$ cat config.mk
export PLATFORM = asap7
export DESIGN_NAME = maxpool2x2_stream_flat
export DESIGN_NICKNAME = d
export VERILOG_FILES = /design/src/rtl/maxpool2x2_stream_if.sv /design/src/rtl/maxpool2x2_stream.sv /design/src/flat_wrapper.sv
export SDC_FILE = /design/constraint.sdc
export NUM_CORES = 1
export LEC_CHECK = 0
export BUFFER_PORTS_ARGS = -buffer_cell BUFx2_ASAP7_75t_R
export CORE_ASPECT_RATIO = 0.9
export CORE_MARGIN = 1
export CORE_UTILIZATION = 55
export CORNER = BC
export CTS_BUF_LIST = BUFx8_ASAP7_75t_R
export CTS_CLUSTER_DIAMETER = 30
export DETAILED_ROUTE_END_ITERATION = 10
export PLACE_DENSITY = 0.75
export SLEW_MARGIN = 40
export SYNTH_ARGS = -nofsm -noshare
export SYNTH_HDL_FRONTEND = slang
export SYNTH_SLANG_ARGS = --single-unit
$ cat constraint.sdc
# times in ps, capacitances in fF
create_clock -name clk -period 530 [get_ports clk]
set_clock_uncertainty 15 [all_clocks]
set_input_delay 79.5 -clock clk [delete_from_list [all_inputs] [get_ports clk]]
set_output_delay 79.5 -clock clk [all_outputs]
set_load 5 [all_outputs]
$ cat src/rtl/maxpool2x2_stream_if.sv
// rtl/maxpool2x2_stream_if.sv - input/output stream handshake bundle for the 2x2 max-pool stage
interface maxpool2x2_stream_if #(
    parameter int value_size = 16
);
    logic                  in_valid;
    logic                  in_ready;
    logic [value_size-1:0] in_data;
    logic                  out_valid;
    logic                  out_ready;
    logic [value_size-1:0] out_data;
    logic                  out_last;

    modport slave (
        input  in_valid, in_data, out_ready,
        output in_ready, out_valid, out_data, out_last
    );

    modport master (
        output in_valid, in_data, out_ready,
        input  in_ready, out_valid, out_data, out_last
    );
endinterface

$ cat src/rtl/maxpool2x2_stream.sv
// rtl/maxpool2x2_stream.sv - streaming 2x2 stride-2 signed max-pool with a one-row line buffer
module maxpool2x2_stream #(
    parameter int fm_width   = 5,
    parameter int fm_height  = 5,
    parameter int value_size = 16
) (
    input  logic                 clk,
    input  logic                 rst_n,
    maxpool2x2_stream_if.slave   s
);
    localparam int PW = fm_width / 2;
    localparam int PH = fm_height / 2;
    localparam int CW = $clog2(fm_width);
    localparam int RW = $clog2(fm_height);

    typedef logic signed [value_size-1:0] val_t;

    logic [CW-1:0] col_q, col_d;
    logic [RW-1:0] row_q, row_d;
    val_t          pair_q, pair_d;
    val_t          linebuf_q [PW];
    val_t          linebuf_d [PW];
    val_t          out_data_q, out_data_d;
    logic          out_valid_q, out_valid_d;
    logic          out_last_q, out_last_d;

    logic          in_ready;
    logic          accept;
    logic          in_region;
    logic [CW-1:0] col_half;
    val_t          lb_rd;
    val_t          din;

    function automatic val_t smax(input val_t a, input val_t b);
        return (a > b) ? a : b;
    endfunction

    always_comb begin
        in_ready  = !out_valid_q || s.out_ready;
        accept    = s.in_valid && in_ready;
        din       = $signed(s.in_data);
        // Trailing odd column/row never completes a window and is dropped.
        in_region = ({1'b0, col_q} < (CW + 1)'(2 * PW)) &&
                    ({1'b0, row_q} < (RW + 1)'(2 * PH));
        col_half  = col_q >> 1;

        lb_rd = '0;
        for (int i = 0; i < PW; i++) begin
            if (col_half == CW'(i)) lb_rd = linebuf_q[i];
        end

        col_d       = col_q;
        row_d       = row_q;
        pair_d      = pair_q;
        linebuf_d   = linebuf_q;
        out_data_d  = out_data_q;
        out_valid_d = out_valid_q;
        out_last_d  = out_last_q;

        if (out_valid_q && s.out_ready) out_valid_d = 1'b0;

        if (accept) begin
            if (col_q == CW'(fm_width - 1)) begin
                col_d = '0;
                row_d = (row_q == RW'(fm_height - 1)) ? '0 : row_q + 1'b1;
            end else begin
                col_d = col_q + 1'b1;
            end

            if (in_region) begin
                if (!col_q[0]) begin
                    pair_d = din;
                end else if (!row_q[0]) begin
                    for (int i = 0; i < PW; i++) begin
                        if (col_half == CW'(i)) linebuf_d[i] = smax(pair_q, din);
                    end
                end else begin
                    // A load here overrides the handshake clear above.
                    out_data_d  = smax(lb_rd, smax(pair_q, din));
                    out_valid_d = 1'b1;
                    out_last_d  = (row_q == RW'(2 * PH - 1)) && (col_q == CW'(2 * PW - 1));
                end
            end
        end
    end

    always_ff @(posedge clk or negedge rst_n) begin
        if (!rst_n) begin
            col_q       <= '0;
            row_q       <= '0;
            pair_q      <= '0;
            out_data_q  <= '0;
            out_valid_q <= 1'b0;
            out_last_q  <= 1'b0;
            for (int i = 0; i < PW; i++) linebuf_q[i] <= '0;
        end else begin
            col_q       <= col_d;
            row_q       <= row_d;
            pair_q      <= pair_d;
            out_data_q  <= out_data_d;
            out_valid_q <= out_valid_d;
            out_last_q  <= out_last_d;
            for (int i = 0; i < PW; i++) linebuf_q[i] <= linebuf_d[i];
        end
    end

    assign s.in_ready  = in_ready;
    assign s.out_valid = out_valid_q;
    assign s.out_data  = out_data_q;
    assign s.out_last  = out_last_q;
endmodule

$ cat src/flat_wrapper.sv
// flat-port wrapper written by rule: the top's interface ports become plain ports
module maxpool2x2_stream_flat 
#(
    parameter int fm_width   = 5,
    parameter int fm_height  = 5,
    parameter int value_size = 16
)
  (clk, rst_n, s_in_valid, s_in_data, s_out_ready, s_in_ready, s_out_valid, s_out_data, s_out_last);
  maxpool2x2_stream_if #(.value_size(value_size)) s_i ();
  input  logic clk;
  input  logic rst_n;
  input wire logic [$bits(s_i.in_valid)-1:0] s_in_valid;
  input wire logic [$bits(s_i.in_data)-1:0] s_in_data;
  input wire logic [$bits(s_i.out_ready)-1:0] s_out_ready;
  output wire logic [$bits(s_i.in_ready)-1:0] s_in_ready;
  output wire logic [$bits(s_i.out_valid)-1:0] s_out_valid;
  output wire logic [$bits(s_i.out_data)-1:0] s_out_data;
  output wire logic [$bits(s_i.out_last)-1:0] s_out_last;
  assign s_i.in_valid = s_in_valid;
  assign s_i.in_data = s_in_data;
  assign s_i.out_ready = s_out_ready;
  assign s_in_ready = s_i.in_ready;
  assign s_out_valid = s_i.out_valid;
  assign s_out_data = s_i.out_data;
  assign s_out_last = s_i.out_last;
  maxpool2x2_stream #(.fm_width(fm_width), .fm_height(fm_height), .value_size(value_size)) u_core (.clk(clk), .rst_n(rst_n), .s(s_i));
endmodule
# Yosys cells after proc, flatten, opt, wreduce, memory -nomap -nowiden
# Index checks and enable logic that the tools add are counted.
# op_classes
n_reduce_logical	12
eq_ne	5
magnitude_cmp	4
n_bitwise	2
muxes	11
n_addsub	2
# ops
operator	n
16-bit 2-to-1 mux	4
16-bit > comparator	2
5-bit AND reduction	2
3-bit by 1-bit adder with 3-bit output, second input constant	2
3-bit by 2-bit equality test with 1-bit output, second input constant	2
3-bit equality test, second input constant	2
3-bit < comparator, second input constant	2
3-bit 2-to-1 mux	2
1-bit 2-to-1 mux	5
1-bit logical AND	4
4-bit AND reduction	1
3-bit zero test	1
3-bit AND reduction	1
2-bit by 1-bit equality test with 1-bit output, second input constant	1
1-bit inverter	2
2-bit AND reduction	1
1-bit zero test	1
1-bit logical OR	1
# totals
input_bits	20
reg_bits	72
word_cells	44

# Logic depth before layout (Yosys ltp)
# Gate-level depths: netlist of run 1.
# depth
ltp_word	6
mapped_depth	16
ltp_nobuf	11

# Least setup slack after synthesis of run 1
# Ideal clock, no wire load.
# synth_timing
kind	in2reg
startpoint	in s_in_data[10]
endpoint	reg u_core.out_data_q[7] (netlist: u_core.s.out_data[7])
path_slack_ps	105.9
path_buffers	3
setup_time_ps	14.8
arrival_time_ps	394.4
t_required_ps	500.2
cell_stages	14
cell_sequence	XNOR2x2 OR5x1 AOI211x1 AOI211x1 BUFx3 OR3x1 AO21x1 MAJx2 OA211x2 OA21x2 BUFx6f OAI21x1 BUFx6f OA211x2
# synth_via
elab_chain_cells	4
# synth_rtl
element	line	source
start, declared	flat_wrapper.sv:13	input wire logic [$bits(s_i.in_data)-1:0] s_in_data;
16-bit > comparator	maxpool2x2_stream.sv:35	return (a > b) ? a : b;
16-bit 2-to-1 mux (*)	maxpool2x2_stream.sv:35	
16-bit > comparator	maxpool2x2_stream.sv:35	
16-bit 2-to-1 mux (*)	maxpool2x2_stream.sv:35	
end signal, assigned	maxpool2x2_stream.sv:100	out_data_q <= out_data_d;
end, declared	maxpool2x2_stream.sv:23	val_t out_data_q, out_data_d;
# Every way passes the cells marked *; elsewhere a longest branch is shown, timed or not.
# A chain may end at the register's enable or synchronous reset.

# Final worst setup path of run 1
# layout_timing
startpoint	reg u_core.pair_q[12]
endpoint	reg u_core.out_data_q[11] (netlist: u_core.s.out_data[11])
# layout_via
elab_chain_cells	4
# layout_rtl
element	line	source
start, declared	maxpool2x2_stream.sv:20	val_t pair_q, pair_d;
start signal, assigned	maxpool2x2_stream.sv:99	pair_q <= pair_d;
16-bit > comparator	maxpool2x2_stream.sv:35	
16-bit 2-to-1 mux (*)	maxpool2x2_stream.sv:35	
16-bit > comparator	maxpool2x2_stream.sv:35	
16-bit 2-to-1 mux (*)	maxpool2x2_stream.sv:35	
# Marks and branches as above.

==> summary.md, run 1 <==
| Metric | Value |
|---|---|
| Result of the run | finished, final reports clean |
| DP Wirelength | 1270 um |
| Peak fanout along the critical path | 16 |
| Antenna diode instance count | 0 |
| Routed wirelength normalized by instance count | 2.13 um |
| Maximum number of pins on one net before global-route repair | 72 |
| Endpoint class of the critical path | register |
| Area growth from synthesis to final layout | 9.23% |
| Number of distinct library cells after synthesis | 37 |
| Wire length reported by the detailed router | 1740 um |
| Startpoint of the most critical setup path | u_core.pair_q[12] |
| Power density over cell area | 19600 nW/um^2 |
| Worst VDD drop | 0.00550 V |
| Routability-driven placement congestion ratio | 0.626 |
| Capture point of the worst reg-to-reg path | u_core.s.out_data[11] |
| Antenna-violating nets left | 0 |
| Path category of the worst min-delay check | in -> async |
| Critical path capture point | u_core.s.out_data[11] |
| Most repeated cell in the gate-level netlist after synthesis | NAND2x1 |
| Buffers inserted during post-CTS setup optimization | 0 |
| Summed negative setup slack over all endpoints | 0 ps |
| Leading area contributor after synthesis | DFFASRHQNx1 |
| Vias in the first global route | 5454 |
| Gr ovfl total | 0 |
| Final cell count without fillers | 815 |
| Sinks on Clock Net | 72 |
| Worst-Skew Late Latency | 42 ps |
| Endpoint required time on the critical path | 543 ps |
| Type of the setup path with the least slack | reg -> reg |
| Synth area leaders | DFFASRHQNx1 (34%), NAND2x1 (8.5%), AO21x1 (7.9%), OA211x2 (5.2%), OA21x2 (4.6%) |
| Post-CTS sizing | 0 |
| Pre-antenna DRT Iters | 5 |
| Worst Tran Pin Value | 188 ps |
| Normalized max-slew margin | 41.2% |
| H-tree level count | 3 |
| Core box area | 145 um^2 |
| Setup repair after global routing missed its margin | no |
| I/O pins | 39 |
| Peak clock frequency supported by timing | 2.20 GHz |
| Slew Viols, Final | 0 |
| Post-cts hold buffer count | 0 |
| CTS Buf Count | 9 |
| Global-route total usage across every layer | 10.6% |
| Worst r2r src | u_core.pair_q[12] |
| Nature of the critical path startpoint | register |
| Maximum single-stage delay on the critical path | 63 ps |
| Post-route setup slack | 75.1 ps |
| Overall die area | 201 um^2 |
| Arrival time of the worst setup path | 468 ps |
| Cell area after layout | 89.0 um^2 |
| First-pass GRT wire length | 2740 um |
| Worst reg-to-reg setup slack | 75 ps |
| Share of cells above drive strength 1 | 30.0% |
| Final worst path period share | 85.8% |
| Post-synthesis sequential element count | 72 |
| Portion of the post-synthesis area used by sequential elements | 33.5% |
| Placed inst area | 86.4 um^2 |
| Cells after DPL | 797 |
| Maximum capacitance violations | 0 |
| Number of violations reported at the end of detailed-routing iteration 0 | 240 |
| Floorplan row count | 42 |
| Die Span X | 14.8 um |
| Post-layout net count | 746 |
| Clock root buffer | BUFx8 |
| Total number of vias | 6168 |
| Worst path cell trace | AND2x4, OR5x1, AOI211x1, AO211x2, BUFx3, AND2x2, OA211x2, AND4x1, AND2x2, AOI21x1, OAI21x1, OA211x2 |
| Clock tree from TritonCTS | built |
| DRC errors left | 0 |
| Clock transition time at the flip-flop clock pins of the worst setup and hold paths | 13 ps |
| Number of buffer cells added on primary ports | 38 |
| Finished Core Util | 61.3% |
| Number of buffers on the longest clock path | 2 |
| Leak pwr | 0.0487 uW |
| Synth top cells by count | NAND2x1 (79), AO21x1 (74), DFFASRHQNx1 (72) |
| Area of the mapped netlist | 81.5 um^2 |
| Synthesized area divided by synthesized cell count | 0.126 um^2 |
| Effective utilization at floorplan | 56.1% |
| Final setup violation count | 0 |
| Die outline height | 13.5 um |
| Vias per inst | 7.57 |
| Yosys synthesis warning count | 1 |
| Top_reg_cell synth | DFFASRHQNx1 |
| Worst Reg-to-Reg Cells | 12 |
| Hold Vio Cnt, Final | 0 |
| Async set or reset register ratio after synthesis | 100% |
| Worst setup slack before clock tree synthesis | 56.3 ps |
| Final critical-path required period | 455 ps |
| Slowest cell on the critical path | DFFASRHQNx1 |
| Mapped Cells | 649 |
| Fraction of post-synthesis cell area in the top cell type by area | 33.5% |
## cells by family after synthesis
group	count (synthesis)	share of synthesized area (%)
AO/OA/AOI/OAI	194	26.3
XOR/XNOR	13	2.68
adder cells (fa/ha/maj)	8	1.29
buffers and inverters	118	9.00
flip-flops	72	33.5
other	1	0.0537
AND/OR/NAND/NOR	243	27.1
## how the worst min path moves through the flow
stage / start / cells after the start / endpoint
after floorplan: u_core.s.out_last / 1 / u_core.s.out_last
after global placement: u_core.s.out_last / 1 / u_core.s.out_last
after detailed placement: u_core.s.out_last / 1 / u_core.s.out_last
after CTS: rst_n / 1 / u_core.row_q[1]
after global routing: rst_n / 1 / u_core.row_q[1]
final: rst_n / 1 / u_core.row_q[1]
## layer usage
| layer | GRT usage, % | share of wire (%) | wire length [um] | vias up |
|---|---|---|---|---|
| M6 | 0 | 0 | 0 | 0 |
| M3 | 21.6 | 50 | 868 | 436 |
| M4 | 2.97 | 11 | 196 | 32 |
| M1 | - | - | - | 2305 |
| M5 | 2.17 | 1.9 | 33 | 0 |
| M2 | 24.8 | 37 | 640 | 3395 |
| M7 | 0 | 0 | 0 | - |
## sequential cells by signal, summed over array words and instances (netlist names)
signal	count
u_core.linebuf_q	32
u_core.s.out_valid	1
u_core.row_q	3
u_core.s.out_data	16
u_core.s.out_last	1
u_core.col_q	3
u_core.pair_q	16
## cell usage in the layout (no fill, tap or decap), types with 4 or more instances in the layout
cell type,netlist,final
OR3x1,19,19
AO221x1,8,8
TIEHIx1,1,72
AND3x1,9,9
OAI21x1,14,14
BUFx8,0,9
MAJx2,8,8
XNOR2x1,7,7
AOI221x1,9,9
BUFx3,10,9
NOR2x1,36,36
AND2x2,24,24
OA22x2,5,5
BUFx6f,5,5
OR2x2,30,30
OR4x1,21,21
AND4x1,19,19
OA211x2,36,36
XNOR2x2,4,4
NAND2x1,79,79
BUFx2,42,38
OA21x2,37,37
DFFASRHQNx1,72,72
AO21x1,74,74
INVx1,61,62
## per-stage QoR
step                hold slack [ps]  power, uW
CTS                            12.7       1740
global placement               25.9       1550
floorplan                      21.9       1500
global route                   11.1       1800
finish                         13.0       1750
detailed placement             26.0       1570
## where the power goes
group	switching, uW	internal [uW]
Clock	86.6	84.4
Combinational	586	515
Sequential	121	353
Total	794	952
## final cells by class
cell class | instances | area, um^2
Clock buffer | 9 | 1.57
Clock inverter | 7 | 0.773
Fill cell | 814 | 56.1
Inverter | 61 | 2.67
Multi-Input combinational cell | 458 | 46.8
Sequential cell | 72 | 27.3
Tap cell | 84 | 2.45
Tie cell | 72 | 3.15
Timing Repair Buffer | 52 | 4.29
## worst max-delay path, delay by kind of cell (launching register included)
kind	cells	cell delay (ps)
flip-flops	1	63
AND/OR/NAND/NOR	5	144
buffers and inverters	1	29
AO/OA/AOI/OAI	6	181
Note: power is estimated with default switching activity, not from simulation.
==> run 2: changes to the inputs <==
--- a/config.mk
+++ b/config.mk
@@ -6,4 +6,5 @@
 export NUM_CORES = 1
 export LEC_CHECK = 0
+export ABC_CLOCK_PERIOD_IN_PS = 530
 export BUFFER_PORTS_ARGS = -buffer_cell BUFx2_ASAP7_75t_R
 export CORE_ASPECT_RATIO = 0.9
@@ -14,5 +15,5 @@
 export CTS_CLUSTER_DIAMETER = 30
 export DETAILED_ROUTE_END_ITERATION = 10
-export PLACE_DENSITY = 0.75
+export PLACE_DENSITY = 0.81
 export SLEW_MARGIN = 40
 export SYNTH_ARGS = -nofsm -noshare
==> constraint.sdc (replaced) <==
# times in ps, capacitances in fF
create_clock -name clk -period 530 [get_ports clk]
set_clock_uncertainty 15 [all_clocks]
set_input_delay 0 -clock clk [delete_from_list [all_inputs] [get_ports clk]]
set_output_delay 0 -clock clk [all_outputs]
set_load 5 [all_outputs]
==> run 2 against run 1 <==
Net effect:
- the flow now finishes with violations (hold timing)
- cell area increased by 6.0%
- sequential power decreased by 2%
- power is 2.1% higher
- register-to-register slack got worse by 26 ps
- first-iteration DRC count decreased by 13%
- clock power hardly changed
- combinational power is 5% higher
- utilization rose by 3.7 points
- largest power group unchanged
==> summary.md, run 2 (synthesis gave the netlist of run 1 again) <==
| Metric | Value |
|---|---|
| Result of the run | complete, but fails checks |
| Failing checks | hold timing |
| Routed wirelength normalized by instance count | 2.11 um |
| Cell family with the largest share of critical-path delay | simple AND/OR/NAND/NOR gates |
| Vias in the first global route | 5980 |
| Final worst path period share | 90.7% |
| Post-cts hold buffer count | 69 |
| Endpoint class of the critical path | register |
| Worst reg-to-reg setup slack | 49 ps |
| Stages on worst setup path | 11 |
| Antenna diode instance count | 0 |
| Hold Vio Cnt, Final | 7 |
| First-pass GRT wire length | 2930 um |
| Post-layout net count | 816 |
| Total number of vias | 6556 |
| Worst path cell trace | AND2x4, OR5x1, OR2x2, OA22x2, NAND2x1, OAI21x1, XNOR2x2, AND4x1, AOI21x1, OAI21x1, OA211x2 |
| Final setup violation count | 0 |
| Cell area after layout | 94.3 um^2 |
| Normalized max-slew margin | 58.1% |
| Gr ovfl total | 0 |
| Post-CTS sizing | 0 |
| Maximum capacitance violations | 0 |
| Slowest cell on the critical path | NAND2x1 |
| Peak clock frequency supported by timing | 2.08 GHz |
| Share of cells above drive strength 1 | 36.3% |
| DP Wirelength | 1260 um |
| Startpoint of the most critical setup path | u_core.pair_q[12] |
| Slew Viols, Final | 0 |
| Nature of the critical path startpoint | register |
| Number of violations reported at the end of detailed-routing iteration 0 | 210 |
| Die Span X | 14.8 um |
| Finished Core Util | 65.0% |
| Peak fanout along the critical path | 29 |
| Clock root buffer | BUFx8 |
| Vias per inst | 7.41 |
| Routability-driven placement congestion ratio | 0.635 |
| Summed negative setup slack over all endpoints | 0 ps |
| Endpoint required time on the critical path | 543 ps |
| Cell with the most instances on the worst path | OAI21x1 |
| Floorplan row count | 42 |
| Pre-antenna DRT Iters | 4 |
| Wire length reported by the detailed router | 1860 um |
| Worst Reg-to-Reg Cells | 11 |
| Critical path capture point | u_core.s.out_data[13] |
| Effective utilization at floorplan | 56.1% |
| Path category of the worst min-delay check | in -> async |
| Antenna-violating nets left | 0 |
| Buffers inserted during post-CTS setup optimization | 0 |
| Maximum number of pins on one net before global-route repair | 73 |
| Power density over cell area | 18900 nW/um^2 |
| Die outline height | 13.5 um |
| Capture point of the worst reg-to-reg path | u_core.s.out_data[13] |
| I/O pins | 39 |
| Overall power | 1780 uW |
| Worst Tran Pin Value | 134 ps |
| Smallest hold slack | -0.615 ps |
| Max FFs per register | 32 |
| Number of buffers on the longest clock path | 2 |
| Worst-Skew Late Latency | 43 ps |
| Leading cell types in the layout, fill and taps excluded | BUFx2 (109), NAND2x1 (78), AO21x1 (74) |
| Arrival time of the worst setup path | 494 ps |
| Clock tree from TritonCTS | built |
| Maximum single-stage delay on the critical path | 66 ps |
| Placed inst area | 85.6 um^2 |
| CTS Buf Count | 9 |
| Worst setup slack before clock tree synthesis | 64.5 ps |
| Setup repair after global routing missed its margin | no |
| Register containing the most flip-flops in the final layout | u_core.linebuf_q |
| Overall die area | 201 um^2 |
| Core box area | 145 um^2 |
| Most common cell after layout, fill and taps aside | BUFx2 |
| Worst r2r src | u_core.pair_q[12] |
| Number of buffer cells added on primary ports | 38 |
| Final critical-path required period | 481 ps |
| DRC errors left | 0 |
| Clock transition time at the flip-flop clock pins of the worst setup and hold paths | 13 ps |
| Post-route setup slack | 49.4 ps |
| Leak pwr | 0.0523 uW |
| Sinks on Clock Net | 72 |
| Global-route total usage across every layer | 11.3% |
| Worst VDD drop | 0.00624 V |
| Type of the setup path with the least slack | reg -> reg |
| Buf/Inv on CP | 0 |
| Area growth from synthesis to final layout | 15.8% |
| H-tree level count | 3 |
## run 2: cell count changes in the layout (fill, tap and decap cells not counted), sizes merged
cell / before / now
BUF: 61 / 131
CKINVDC: 1 / 0
INV: 67 / 68
## run 2: report_power, final
part / total [uW] / switching (uW) / leakage (uW) / internal (uW)
clock: 169 / 85.1 / 0.00178 / 83.9
sequential: 466 / 114 / 0.00862 / 353
combinational: 1150 / 610 / 0.0419 / 537
total: 1780 / 809 / 0.0523 / 974
## run 2: layout make-up
cell class                 instances  area, um^2
clock buffer                       9        1.57
clock inverter                     7       0.569
fill                             727        50.8
inverter                          61        2.67
multi-input combinational        458        46.9
sequential                        72        27.3
tap                               84        2.45
tie                               72        3.15
timing repair buffer             122        9.78
## run 2: how the worst min path moves through the flow
stage                        from             endpoint  slack, ps  cells after the start
floorplan                   rst_n      u_core.col_q[0]        -32                      0
global placement     s_in_data[4]     u_core.pair_q[4]          5                      2
detailed placement   s_in_data[4]     u_core.pair_q[4]          5                      2
CTS                 s_in_data[11]    u_core.pair_q[11]        0.3                      5
global route                rst_n      u_core.row_q[1]        0.2                      6
finish                      rst_n  u_core.linebuf_q[3]       -0.6                      6
## run 2: per-layer routing
metal / vias to the layer above / wire [um] / share of wire, % / GRT usage (%)
M7: - / 0 / 0 / 0
M5: 2 / 47 / 2.5 / 2.67
M2: 3522 / 632 / 34 / 25.7
M4: 62 / 237 / 13 / 3.06
M1: 2446 / - / - / -
M3: 524 / 945 / 51 / 23.4
M6: 0 / 0 / 0 / 0
## run 2: worst register-to-register path: stages (launching register included)
cell,delay [ps]
DFFASRHQNx1,62
AND2x4,25
OR5x1,43
OR2x2,24
OA22x2,45
NAND2x1,70
OAI21x1,22
XNOR2x2,24
AND4x1,29
AOI21x1,31
OAI21x1,40
OA211x2,36
## run 2: per-stage QoR
stage                     std cells  hold slack, ps
after global placement          790            4.60
after CTS                       875           0.300
final                           885          -0.615
after detailed placement        790            4.58
after floorplan                 720           -31.9
after global routing            885           0.245
==> run 3: changes to the inputs <==
Settings changed: PLACE_DENSITY 0.81 to 0.75.
==> run 3 against run 2 <==
Net effect:
- the flow now finishes without violations
- wire length down 0.54%
- largest power group unchanged
- sequential power barely moved
- utilization is 0.59 points lower
- via count is essentially flat
- first-iteration DRC count down 0.48%
- flip-flop and latch count is the same
- sequential share of layout area up 0.27 points
- power decreased by 0.40%
- combinational power about the same
- cell area down 0.91%
- global-route usage is 0.12 points higher
- critical endpoint is now u_core.s.out_data[7]
- register-to-register slack better by 9.7 ps
==> summary.md, run 3 (synthesis gave the netlist of run 1 again) <==
| Metric | Value |
|---|---|
| First-pass GRT wire length | 2930 um |
| Clock transition time at the flip-flop clock pins of the worst setup and hold paths | 13 ps |
| Global-route total usage across every layer | 11.4% |
| Pre-antenna DRT Iters | 5 |
| Post-layout net count | 813 |
| Worst hold path cell count | 6 |
| Normalized max-slew margin | 52.8% |
| Number of violations reported at the end of detailed-routing iteration 0 | 209 |
| Overall die area | 201 um^2 |
| Post-CTS sizing | 0 |
| Floorplan row count | 42 |
| Post-cts hold buffer count | 72 |
| Summed negative setup slack over all endpoints | 0 ps |
| Final cell count without fillers | 882 |
| Smallest hold slack | 1.60 ps |
| Peak clock frequency supported by timing | 2.12 GHz |
| Setup repair after global routing missed its margin | no |
| Endpoint required time on the critical path | 542 ps |
| Routability-driven placement congestion ratio | 0.586 |
| Antenna diode instance count | 0 |
| Worst Reg-to-Reg Cells | 12 |
| Worst Tran Pin Value | 151 ps |
| Peak fanout along the critical path | 29 |
| Effective utilization at floorplan | 56.1% |
| Clock root buffer | BUFx8 |
| Cells after DPL | 792 |
| Die outline height | 13.5 um |
| Power density over cell area | 19000 nW/um^2 |
| Antenna-violating nets left | 0 |
| Path category of the worst min-delay check | in -> reg |
| DRC errors left | 0 |
| Number of buffers on the longest clock path | 2 |
| Result of the run | finished, final reports clean |
| Hold Vio Cnt, Final | 0 |
| Final worst path period share | 88.8% |
| Die Span X | 14.8 um |
| Nature of the critical path startpoint | register |
| H-tree level count | 3 |
| Core box area | 145 um^2 |
| Maximum capacitance violations | 0 |
| Vias per inst | 7.44 |
| Arrival time of the worst setup path | 483 ps |
| Layout filler cell count | 791 |
| Endpoint class of the critical path | register |
| Vias in the first global route | 5871 |
| Final setup violation count | 0 |
| Number of buffer cells added on primary ports | 38 |
| I/O pins | 39 |
| Slew Viols, Final | 0 |
| Leak pwr | 0.0510 uW |
| Area growth from synthesis to final layout | 14.7% |
| Wire length reported by the detailed router | 1850 um |
| CTS Buf Count | 9 |
| Most common cell after layout, fill and taps aside | BUFx2 |
| Clock tree from TritonCTS | built |
| Type of the setup path with the least slack | reg -> reg |
| Buffers inserted during post-CTS setup optimization | 0 |
| Max FFs per register | 32 |
| Share of cells above drive strength 1 | 36.0% |
| Leading cell types in the layout, fill and taps excluded | BUFx2 (110), NAND2x1 (78), AO21x1 (74) |
| Register containing the most flip-flops in the final layout | u_core.linebuf_q |
| Gr ovfl total | 0 |
| Maximum number of pins on one net before global-route repair | 47 |
| Finished Core Util | 64.4% |
| Total number of vias | 6558 |
| Routed wirelength normalized by instance count | 2.10 um |
| Final critical-path required period | 471 ps |
| DP Wirelength | 1270 um |
| Worst-Skew Late Latency | 42 ps |
| Worst VDD drop | 0.00665 V |
| Sinks on Clock Net | 72 |
run 3: cell count changes in the layout (fill, tap and decap cells not counted):
cell,previous run,this run
BUFx16f,2,0
BUFx6f,4,2
INVx2,2,0
BUFx2,109,110
INVx1,61,62
INVx3,1,2
run 3: cell type report:
type | count | area [um^2] | share of cell area, %
Multi-Input combinational cell | 458 | 46.9 | 50.1
Sequential cell | 72 | 27.3 | 29.2
Timing Repair Buffer | 119 | 8.92 | 9.54
Tie cell | 72 | 3.15 | 3.37
Inverter | 61 | 2.67 | 2.85
Tap cell | 84 | 2.45 | 2.62
Clock buffer | 9 | 1.57 | 1.68
Clock inverter | 7 | 0.569 | 0.608
run 3: through the flow:
step / instance area (um^2) / setup slack [ps] / total power (uW)
6_report: 93.5 / 59.1 / 1780
5_1_grt: 93.5 / 49.2 / 1830
4_1_cts: 93.2 / 67.0 / 1760
3_5_place_dp: 85.8 / 71.3 / 1560
3_3_place_gp: 85.7 / 77.8 / 1550
2_1_floorplan: 84.6 / 125 / 1500
run 3: path summary, 6_finish.rpt:
path | startpoint | slack (ps) | end
setup / recovery | u_core.pair_q[12] | 59 | u_core.s.out_data[7]
hold / removal | s_out_ready | 2 | u_core.s.out_valid
setup reg to reg | u_core.pair_q[12] | 59 | u_core.s.out_data[7]
hold reg to reg | u_core.s.out_last | 24 | u_core.s.out_last
max in group asynchronous | rst_n | 467 | u_core.row_q[0]
min in group asynchronous | rst_n | 4 | u_core.linebuf_q[3]
run 3: metal layers:
metal	GRT usage, %	up-vias	routed length, um
M4	2.44	41	213
M7	0	-	0
M1	-	2439	-
M3	23.7	489	948
M2	26.9	3589	660
M5	2.19	0	30
M6	0	0	0
run 3: power breakdown:
part | internal, uW | switching, uW
logic | 537 | 605
clock network | 84.2 | 85.1
registers | 353 | 112
run 3: critical path, stage by stage, from the launching register on:
cell and delay (ps):
DFFASRHQNx1 61, AND2x4 24, OR5x1 41, AOI211x1 19, AO211x2 53, NAND2x1 36
BUFx3 29, OA21x2 21, MAJx2 19, AO21x1 14, AO21x2 29, OAI21x1 49
OA211x2 33
